==> src/rtl/load_store_unit_pkg.sv <==
// rtl/load_store_unit_pkg.sv - shared types and defaults for the load/store unit
package load_store_unit_pkg;

  typedef logic [31:0] bus_type;

  typedef enum logic [1:0] {
    IDLE    = 2'd0,
    CAPTURE = 2'd1,
    RESP    = 2'd2
  } lsu_state_t;

  localparam int unsigned LSU_MEM_DEPTH = 32;
  localparam int unsigned LSU_MEM_AW    = 6;
  localparam int unsigned LSU_RD_W      = 5;
  localparam logic [7:0]  LSU_FAULT_MAX = 8'hFF;

  // Any set bit above the memory range makes the address illegal.
  function automatic logic addr_in_range(input bus_type addr, input int unsigned depth);
    return addr < bus_type'(depth);
  endfunction

endpackage

==> src/rtl/load_store_unit_if.sv <==
// rtl/load_store_unit_if.sv - request/response handshake between pipeline and load/store unit
interface load_store_unit_if;
  import load_store_unit_pkg::*;

  logic                req_valid;
  logic                req_ready;
  logic                req_is_store;
  bus_type             req_addr;
  bus_type             req_wdata;
  logic [LSU_RD_W-1:0] req_rd;

  logic                rsp_valid;
  logic                rsp_ready;
  bus_type             rsp_data;
  logic [LSU_RD_W-1:0] rsp_rd;
  logic                rsp_fault;

  // master: execute/writeback side of the pipeline
  modport master (
    output req_valid, req_is_store, req_addr, req_wdata, req_rd, rsp_ready,
    input  req_ready, rsp_valid, rsp_data, rsp_rd, rsp_fault
  );

  // slave: the load/store unit itself
  modport slave (
    input  req_valid, req_is_store, req_addr, req_wdata, req_rd, rsp_ready,
    output req_ready, rsp_valid, rsp_data, rsp_rd, rsp_fault
  );

endinterface

==> src/rtl/load_store_unit.sv <==
// rtl/load_store_unit.sv - single-outstanding load/store unit in front of a registered-read data memory
module load_store_unit
  import load_store_unit_pkg::*;
#(
  parameter int unsigned MEM_DEPTH = LSU_MEM_DEPTH,
  parameter int unsigned MEM_AW    = LSU_MEM_AW
) (
  input  logic              clk,
  input  logic              reset,
  load_store_unit_if.slave  lsu,
  output logic [MEM_AW-1:0] mem_address,
  output bus_type           mem_input_data,
  output logic              mem_enable_read,
  output logic              mem_enable_write,
  input  bus_type           mem_read_data,
  output logic [7:0]        fault_count
);

  lsu_state_t          state;
  lsu_state_t          state_next;
  logic                accept;
  logic                addr_ok;
  bus_type             rsp_data_q;
  logic [LSU_RD_W-1:0] rsp_rd_q;
  logic                rsp_fault_q;

  assign addr_ok = addr_in_range(lsu.req_addr, MEM_DEPTH);

  always_ff @(posedge clk or posedge reset) begin
    if (reset) begin
      state <= IDLE;
    end else begin
      state <= state_next;
    end
  end

  // Memory strobes are purely combinational from the accepting request, so the
  // address/data buses are forced to zero whenever no strobe is active.
  always_comb begin
    state_next       = state;
    accept           = 1'b0;
    lsu.req_ready    = 1'b0;
    mem_enable_read  = 1'b0;
    mem_enable_write = 1'b0;
    mem_address      = '0;
    mem_input_data   = '0;
    case (state)
      IDLE: begin
        lsu.req_ready = !reset;
        accept        = lsu.req_valid && !reset;
        if (accept) begin
          if (!addr_ok) begin
            state_next = RESP;
          end else if (lsu.req_is_store) begin
            mem_enable_write = 1'b1;
            mem_address      = lsu.req_addr[MEM_AW-1:0];
            mem_input_data   = lsu.req_wdata;
            state_next       = RESP;
          end else begin
            mem_enable_read = 1'b1;
            mem_address     = lsu.req_addr[MEM_AW-1:0];
            state_next      = CAPTURE;
          end
        end
      end
      CAPTURE: begin
        state_next = RESP;
      end
      RESP: begin
        if (lsu.rsp_ready) begin
          state_next = IDLE;
        end
      end
      default: begin
        state_next = IDLE;
      end
    endcase
  end

  always_ff @(posedge clk or posedge reset) begin
    if (reset) begin
      rsp_data_q  <= '0;
      rsp_rd_q    <= '0;
      rsp_fault_q <= 1'b0;
      fault_count <= '0;
    end else if (accept) begin
      rsp_rd_q    <= lsu.req_rd;
      rsp_data_q  <= '0;
      rsp_fault_q <= !addr_ok;
      if (!addr_ok && fault_count != LSU_FAULT_MAX) begin
        fault_count <= fault_count + 8'd1;
      end
    end else if (state == CAPTURE) begin
      rsp_data_q <= mem_read_data;
    end
  end

  assign lsu.rsp_valid = (state == RESP);
  assign lsu.rsp_data  = rsp_data_q;
  assign lsu.rsp_rd    = rsp_rd_q;
  assign lsu.rsp_fault = rsp_fault_q;

endmodule

==> src/flat_wrapper.sv <==
// flat-port wrapper written by rule: the top's interface ports become plain ports
module load_store_unit_flat import load_store_unit_pkg::*;
#(
  parameter int unsigned MEM_DEPTH = LSU_MEM_DEPTH,
  parameter int unsigned MEM_AW    = LSU_MEM_AW
)
  (clk, reset, mem_address, mem_input_data, mem_enable_read, mem_enable_write, mem_read_data, fault_count, lsu_req_valid, lsu_req_is_store, lsu_req_addr, lsu_req_wdata, lsu_req_rd, lsu_rsp_ready, lsu_req_ready, lsu_rsp_valid, lsu_rsp_data, lsu_rsp_rd, lsu_rsp_fault);
  load_store_unit_if lsu_i ();
  input  logic clk;
  input  logic reset;
  output logic [MEM_AW-1:0] mem_address;
  output bus_type mem_input_data;
  output logic mem_enable_read;
  output logic mem_enable_write;
  input  bus_type mem_read_data;
  output logic [7:0] fault_count;
  input wire logic [$bits(lsu_i.req_valid)-1:0] lsu_req_valid;
  input wire logic [$bits(lsu_i.req_is_store)-1:0] lsu_req_is_store;
  input wire logic [$bits(lsu_i.req_addr)-1:0] lsu_req_addr;
  input wire logic [$bits(lsu_i.req_wdata)-1:0] lsu_req_wdata;
  input wire logic [$bits(lsu_i.req_rd)-1:0] lsu_req_rd;
  input wire logic [$bits(lsu_i.rsp_ready)-1:0] lsu_rsp_ready;
  output wire logic [$bits(lsu_i.req_ready)-1:0] lsu_req_ready;
  output wire logic [$bits(lsu_i.rsp_valid)-1:0] lsu_rsp_valid;
  output wire logic [$bits(lsu_i.rsp_data)-1:0] lsu_rsp_data;
  output wire logic [$bits(lsu_i.rsp_rd)-1:0] lsu_rsp_rd;
  output wire logic [$bits(lsu_i.rsp_fault)-1:0] lsu_rsp_fault;
  assign lsu_i.req_valid = lsu_req_valid;
  assign lsu_i.req_is_store = lsu_req_is_store;
  assign lsu_i.req_addr = lsu_req_addr;
  assign lsu_i.req_wdata = lsu_req_wdata;
  assign lsu_i.req_rd = lsu_req_rd;
  assign lsu_i.rsp_ready = lsu_rsp_ready;
  assign lsu_req_ready = lsu_i.req_ready;
  assign lsu_rsp_valid = lsu_i.rsp_valid;
  assign lsu_rsp_data = lsu_i.rsp_data;
  assign lsu_rsp_rd = lsu_i.rsp_rd;
  assign lsu_rsp_fault = lsu_i.rsp_fault;
  load_store_unit #(.MEM_DEPTH(MEM_DEPTH), .MEM_AW(MEM_AW)) u_core (.clk(clk), .reset(reset), .lsu(lsu_i), .mem_address(mem_address), .mem_input_data(mem_input_data), .mem_enable_read(mem_enable_read), .mem_enable_write(mem_enable_write), .mem_read_data(mem_read_data), .fault_count(fault_count));
endmodule
==> config.mk <==
export PLATFORM = ihp-sg13g2
export DESIGN_NAME = load_store_unit_flat
export DESIGN_NICKNAME = d
export VERILOG_FILES = /design/src/rtl/load_store_unit_pkg.sv /design/src/rtl/load_store_unit_if.sv /design/src/rtl/load_store_unit.sv /design/src/flat_wrapper.sv
export SDC_FILE = /design/constraint.sdc
export NUM_CORES = 1
export LEC_CHECK = 0
export ABC_AREA = 1
export BUFFER_PORTS_ARGS = -buffer_cell sg13g2_buf_1
export CAP_MARGIN = 20
export CORE_MARGIN = 22
export CORE_UTILIZATION = 46
export DETAILED_ROUTE_END_ITERATION = 16
export GPL_ROUTABILITY_DRIVEN = 0
export PLACE_DENSITY = 0.91
export SYNTH_ARGS = -nofsm -noshare
export SYNTH_HDL_FRONTEND = slang
export SYNTH_SLANG_ARGS = --single-unit
==> constraint.sdc <==
create_clock -name clk -period 2.8 [get_ports clk]
set_input_delay 0.14 -clock clk [delete_from_list [all_inputs] [get_ports clk]]
set_output_delay 0.14 -clock clk [all_outputs]
set_load 0.02 [all_outputs]
== After elaboration in Yosys (flattened, before gate mapping) ==
Cells that the tools add are included.

* Add/subtract/negate cells: 1
* Magnitude comparators: 1
* Equality and inequality tests: 5
* Muxes and demuxes: 24
* Reductions and logical operators: 8

{| class="wikitable"
|+ Operator list
! cell !! count
|-
| $mux W32 || 6
|-
| $lt A32 B6 Y1 const B || 1
|-
| $mux W6 || 3
|-
| $mux W1 || 10
|-
| $add A8 B1 Y8 const B || 1
|-
| $mux W2 || 4
|-
| $ne A8 B8 Y1 const B || 1
|-
| $pmux W2 S3 || 1
|-
| $reduce_and A2 Y1 || 2
|-
| $eq A2 B1 Y1 const B || 1
|-
| $eq A2 B2 Y1 const B || 1
|-
| $logic_and A1 B1 Y1 || 2
|-
| $logic_not A1 Y1 || 2
|-
| $logic_not A2 Y1 || 1
|-
| $ne A2 B1 Y1 const B || 1
|-
| $ne A2 B2 Y1 const B || 1
|-
| $reduce_bool A2 Y1 || 1
|}

* Register bits: 48
* Input port bits: 106
* Logic and storage cells: 44

== Logic depth before layout (Yosys ltp) ==
* Depth after elaboration: 4
* Depth in mapped cells: 9
* Mapped depth without buffers: 9

== Worst setup path after synthesis ==
No wires, ideal clock.

* Path type: input -> register
* Start: input reset
* End: register u_core.rsp_data_q[0] (netlist: u_core.lsu.rsp_data[0])
* Arrival: 1493 ps
* Required time: 2676 ps
* Setup slack: 1184 ps
* Stages on the path: 7
* Buffers on the path: 1
* Path through: inv_1 -> nand3_1 -> nand2_1 -> inv_1 -> buf_1 -> nand2_1 -> o21ai_1

* Longest elaborated chain between the ends: 4
* Elaborated cells on any way between the ends: 5

{| class="wikitable"
|+ Ends and longest elaborated chain
! element !! RTL line !! text
|-
| start, declared || flat_wrapper.sv:10 || <nowiki>input logic reset;</nowiki>
|-
| $logic_not A1 Y1 (no line) * || - ||
|-
| $logic_and A1 B1 Y1 * || load_store_unit.sv:50 || <nowiki>accept = lsu.req_valid && !reset;</nowiki>
|-
| $mux W1 * || load_store_unit.sv:47 || <nowiki>case (state)</nowiki>
|-
| $mux W32 / $reduce_bool A2 Y1 (equally long branches) || - ||
|-
| end signal, assigned || load_store_unit.sv:94 || <nowiki>rsp_data_q <= mem_read_data;</nowiki>
|-
| end, declared || load_store_unit.sv:23 || <nowiki>bus_type rsp_data_q;</nowiki>
|}

Mark *: on every way between the ends. The rest lies on a longest branch, timed or not.
A chain may end at the register's enable or synchronous reset.

== Worst setup path after layout ==
* Start: register u_core.state[0]
* End: output mem_input_data[5]

* Longest elaborated chain between the ends: 2

{| class="wikitable"
|+ Ends and longest elaborated chain
! element !! RTL line !! text
|-
| start, declared || load_store_unit.sv:19 || <nowiki>lsu_state_t state;</nowiki>
|-
| start signal, assigned || load_store_unit.sv:33 || <nowiki>state <= state_next;</nowiki>
|-
| $logic_not A2 Y1 || load_store_unit.sv:47 ||
|-
| $mux W32 || load_store_unit.sv:47 ||
|-
| end, declared || flat_wrapper.sv:12 || <nowiki>output bus_type mem_input_data;</nowiki>
|}

Every way passes these cells.

==> flow_metrics.py <==
metrics = {
    "logic_synthesis": {
        "yosys-top-cells-area": "dfrbpq_1 (54%), nand2_1 (9.7%), nor2b_1 (7.1%)",
        "synth_top_cell_by_area": "dfrbpq_1",
        "synth_cell_types": 25,
        "seq_area_frac_synth": 0.542,
        "synth_area_per_cell_um2": 15.2,
        "netlist.area_leader.share": 0.542,
        "synth_seq_cells": 48,
        "ys.flop_type": "dfrbpq_1",
        "syn_area_um2": 4340,
        "synth_warnings": 1,
        "syn_inst": 286,
        "syn_nets": 392,
    },
    "clock_network": {
        "cts-root-buf": "buf_4",
        "cts_tree": "done",
        "clk_latency_ns": 0.23,
        "htreeDepth": 3,
        "cts.path.max_buffers": 2,
        "ctsResizeCount": 0,
        "cts_buffers": 9,
        "cts.sinks": 48,
        "clk_pin_slew_ns": 0.04,
        "cts-hold-fix-buffers": 0,
        "postCtsSetupBuffers": 0,
    },
    "sta": {
        "final.period_utilization": 0.661,
        "setup-tns-final_ns": 0,
        "min_period_ns": 1.85,
        "setup_viol": 0,
        "worstMarginPinSlew_ns": 0.367,
        "fmax_ghz": 0.540,
        "rsz0062_at_grt": "false",
        "setup_ws_ns": 0.949,
        "max_slew_margin": 0.854,
        "finalHoldViolCount": 0,
        "fin_skew_ns": 0.00478,
        "drv_fanout": 0,
        "slew_violations": 0,
    },
    "layout": {
        "drive_gt1_frac": 0.0323,
        "finalNetCount": 603,
        "n_antenna_cell": 0,
        "final_cell_area_um2": 5890,
        "final_cell_mix": "buf_1 (212), nand2_1 (58), dfrbpq_1 (48)",
        "syn2layout_area_growth_pct": 35.7,
        "final_common_cell": "buf_1",
    },
    "setup_path": {
        "worstPathArrival_ns": 1.71,
        "cp.required_ns": 2.66,
        "cp_slowest_cell": "nand3_1",
        "crit_family": "simple AND/OR/NAND/NOR gates",
        "crit_fanout": 8,
        "worstSetupEndpointType": "output port",
        "worstSetupPathType": "flop to output port",
        "crit_buf_inv": 4,
        "cpMostUsedCell": "buf_1",
        "cp_slowest_stage_delay_ns": 0.25,
        "crit_chain": "nor3_2 > nand2_2 > inv_2 > nand3_1 > buf_1 > buf_1 > nor2b_1 > buf_1",
        "critPathLaunchType": "flop",
    },
    "worst_hold_path": {
        "min_path_type": "input pin to flop",
    },
    "global_route": {
        "grt_pass1_vias": 2528,
        "antenna_found_initial": 0,
        "grt.overflow.total": 0,
        "grt_pass1_wl_mm": 18.6,
        "grt_use_total": 0.0878,
        "grt_max_degree": 9,
    },
    "floorplan": {
        "initial_core_util": 0.474,
        "die_y_um": 141,
        "rows": 25,
        "dieArea_um2": 19900,
        "die_w_um": 141,
        "ios": 194,
        "taps": 0,
        "core_area_um2": 9160,
    },
    "detailed_routing": {
        "wl_metal2_mm": 6.17,
        "routed-wl-metal4_um": 402,
        "ant_nets": 0,
        "dr.pass1.iters": 4,
        "wl_mm": 13.0,
        "post_drt_wl_per_cell_um": 26.3,
        "metal3_length_mm": 6.43,
        "drcViolationCount": 0,
        "via_count": 2461,
        "initialDrtViolationCount": 145,
        "vias_per_cell": 4.97,
    },
    "placed_design": {
        "pre_cts_ws_ns": 1.18,
        "hpwl_mm": 11.6,
        "portBuffers": 192,
        "placedInstanceArea_um2": 5760,
    },
    "power_and_ir_drop": {
        "power_mw": 1.45,
        "power.density_nw_per_um2": 247,
        "peakVddDrop_mv": 1.53,
        "leakage_nw": 229,
    },
    "job": {
        "max_cap_viol_count": 0,
    },
    "status": {
        "outcome": "complete, no violations",
    },
}
registers in the layout (all words and copies together), names as in the netlist:
signal and count:
u_core.lsu.rsp_data 32, u_core.fault_count 8, u_core.lsu.rsp_rd 5, u_core.state 2
u_core.lsu.rsp_fault 1
metrics by stage:
stage | instances | hold WS (ns) | util
floorplan | 286 | 0.250 | -
global placement | 486 | 0.277 | 0.629
detailed placement | 486 | 0.280 | 0.629
CTS | 495 | 0.0692 | 0.643
global route | 495 | 0.0622 | 0.643
finish | 495 | 0.0788 | 0.643
synth_stat cells (2+ instances only):
library cell,instances
nand2_1,58
dfrbpq_1,48
inv_1,40
nor2b_1,34
o21ai_1,33
nor2_1,20
nand3_1,11
buf_1,7
and3_1,5
mux2_1,5
buf_4,4
nand2b_1,3
a21o_1,2
nand2_2,2
nor2_2,2
nor3_2,2
xor2_1,2
where the power goes:
group	switching (mW)	internal, mW	total, mW
combinational	0.104	0.0832	0.188
clock	0.133	0.118	0.251
sequential	0.0289	0.987	1.02
cells by family after synthesis:
| logic type | count (synthesis) | share of synthesized area |
|---|---|---|
| compound gates | 36 | 0.0769 |
| xor+xnor | 3 | 0.0100 |
| buf+inv | 53 | 0.0790 |
| flops | 48 | 0.542 |
| mux | 5 | 0.0209 |
| other cells | 1 | 0.00167 |
| simple gates | 140 | 0.270 |
worst paths after layout:
path | cells past startpoint | slack (ns) | from | to
setup / recovery | 8 | 0.95 | u_core.state[0] | mem_input_data[5]
hold / removal | 3 | 0.08 | mem_read_data[11] | u_core.lsu.rsp_data[11]
setup reg to reg | 6 | 1.34 | u_core.fault_count[0] | u_core.fault_count[0]
hold reg to reg | 2 | 0.29 | u_core.lsu.rsp_data[27] | u_core.lsu.rsp_data[27]
max in group asynchronous | 5 | 1.80 | reset | u_core.lsu.rsp_data[21]
min in group asynchronous | 2 | 0.28 | reset | u_core.fault_count[6]
worst reg2reg max path, delay by kind of cell, from the launching register on:
family | cells | stage delay [ns]
flops | 1 | 0.25
simple gates | 6 | 1.09
layer usage:
metal,vias to the layer above,track usage,share of wire
Metal5,-,0,0
Metal4,0,0,0.031
Metal3,55,0.147,0.49
Metal2,1071,0.211,0.47
Metal1,1335,-,-
final cells by class:
class                   instances  area [µm²]
fillers                       494        3270
multi-input cells             184        1640
tie cells                       1        7.26
repair buffers                212        1540
inverters                      41         225
clock buffers                   9         131
flip-flops and latches         48        2350
Power figures use the tool's default switching activity.
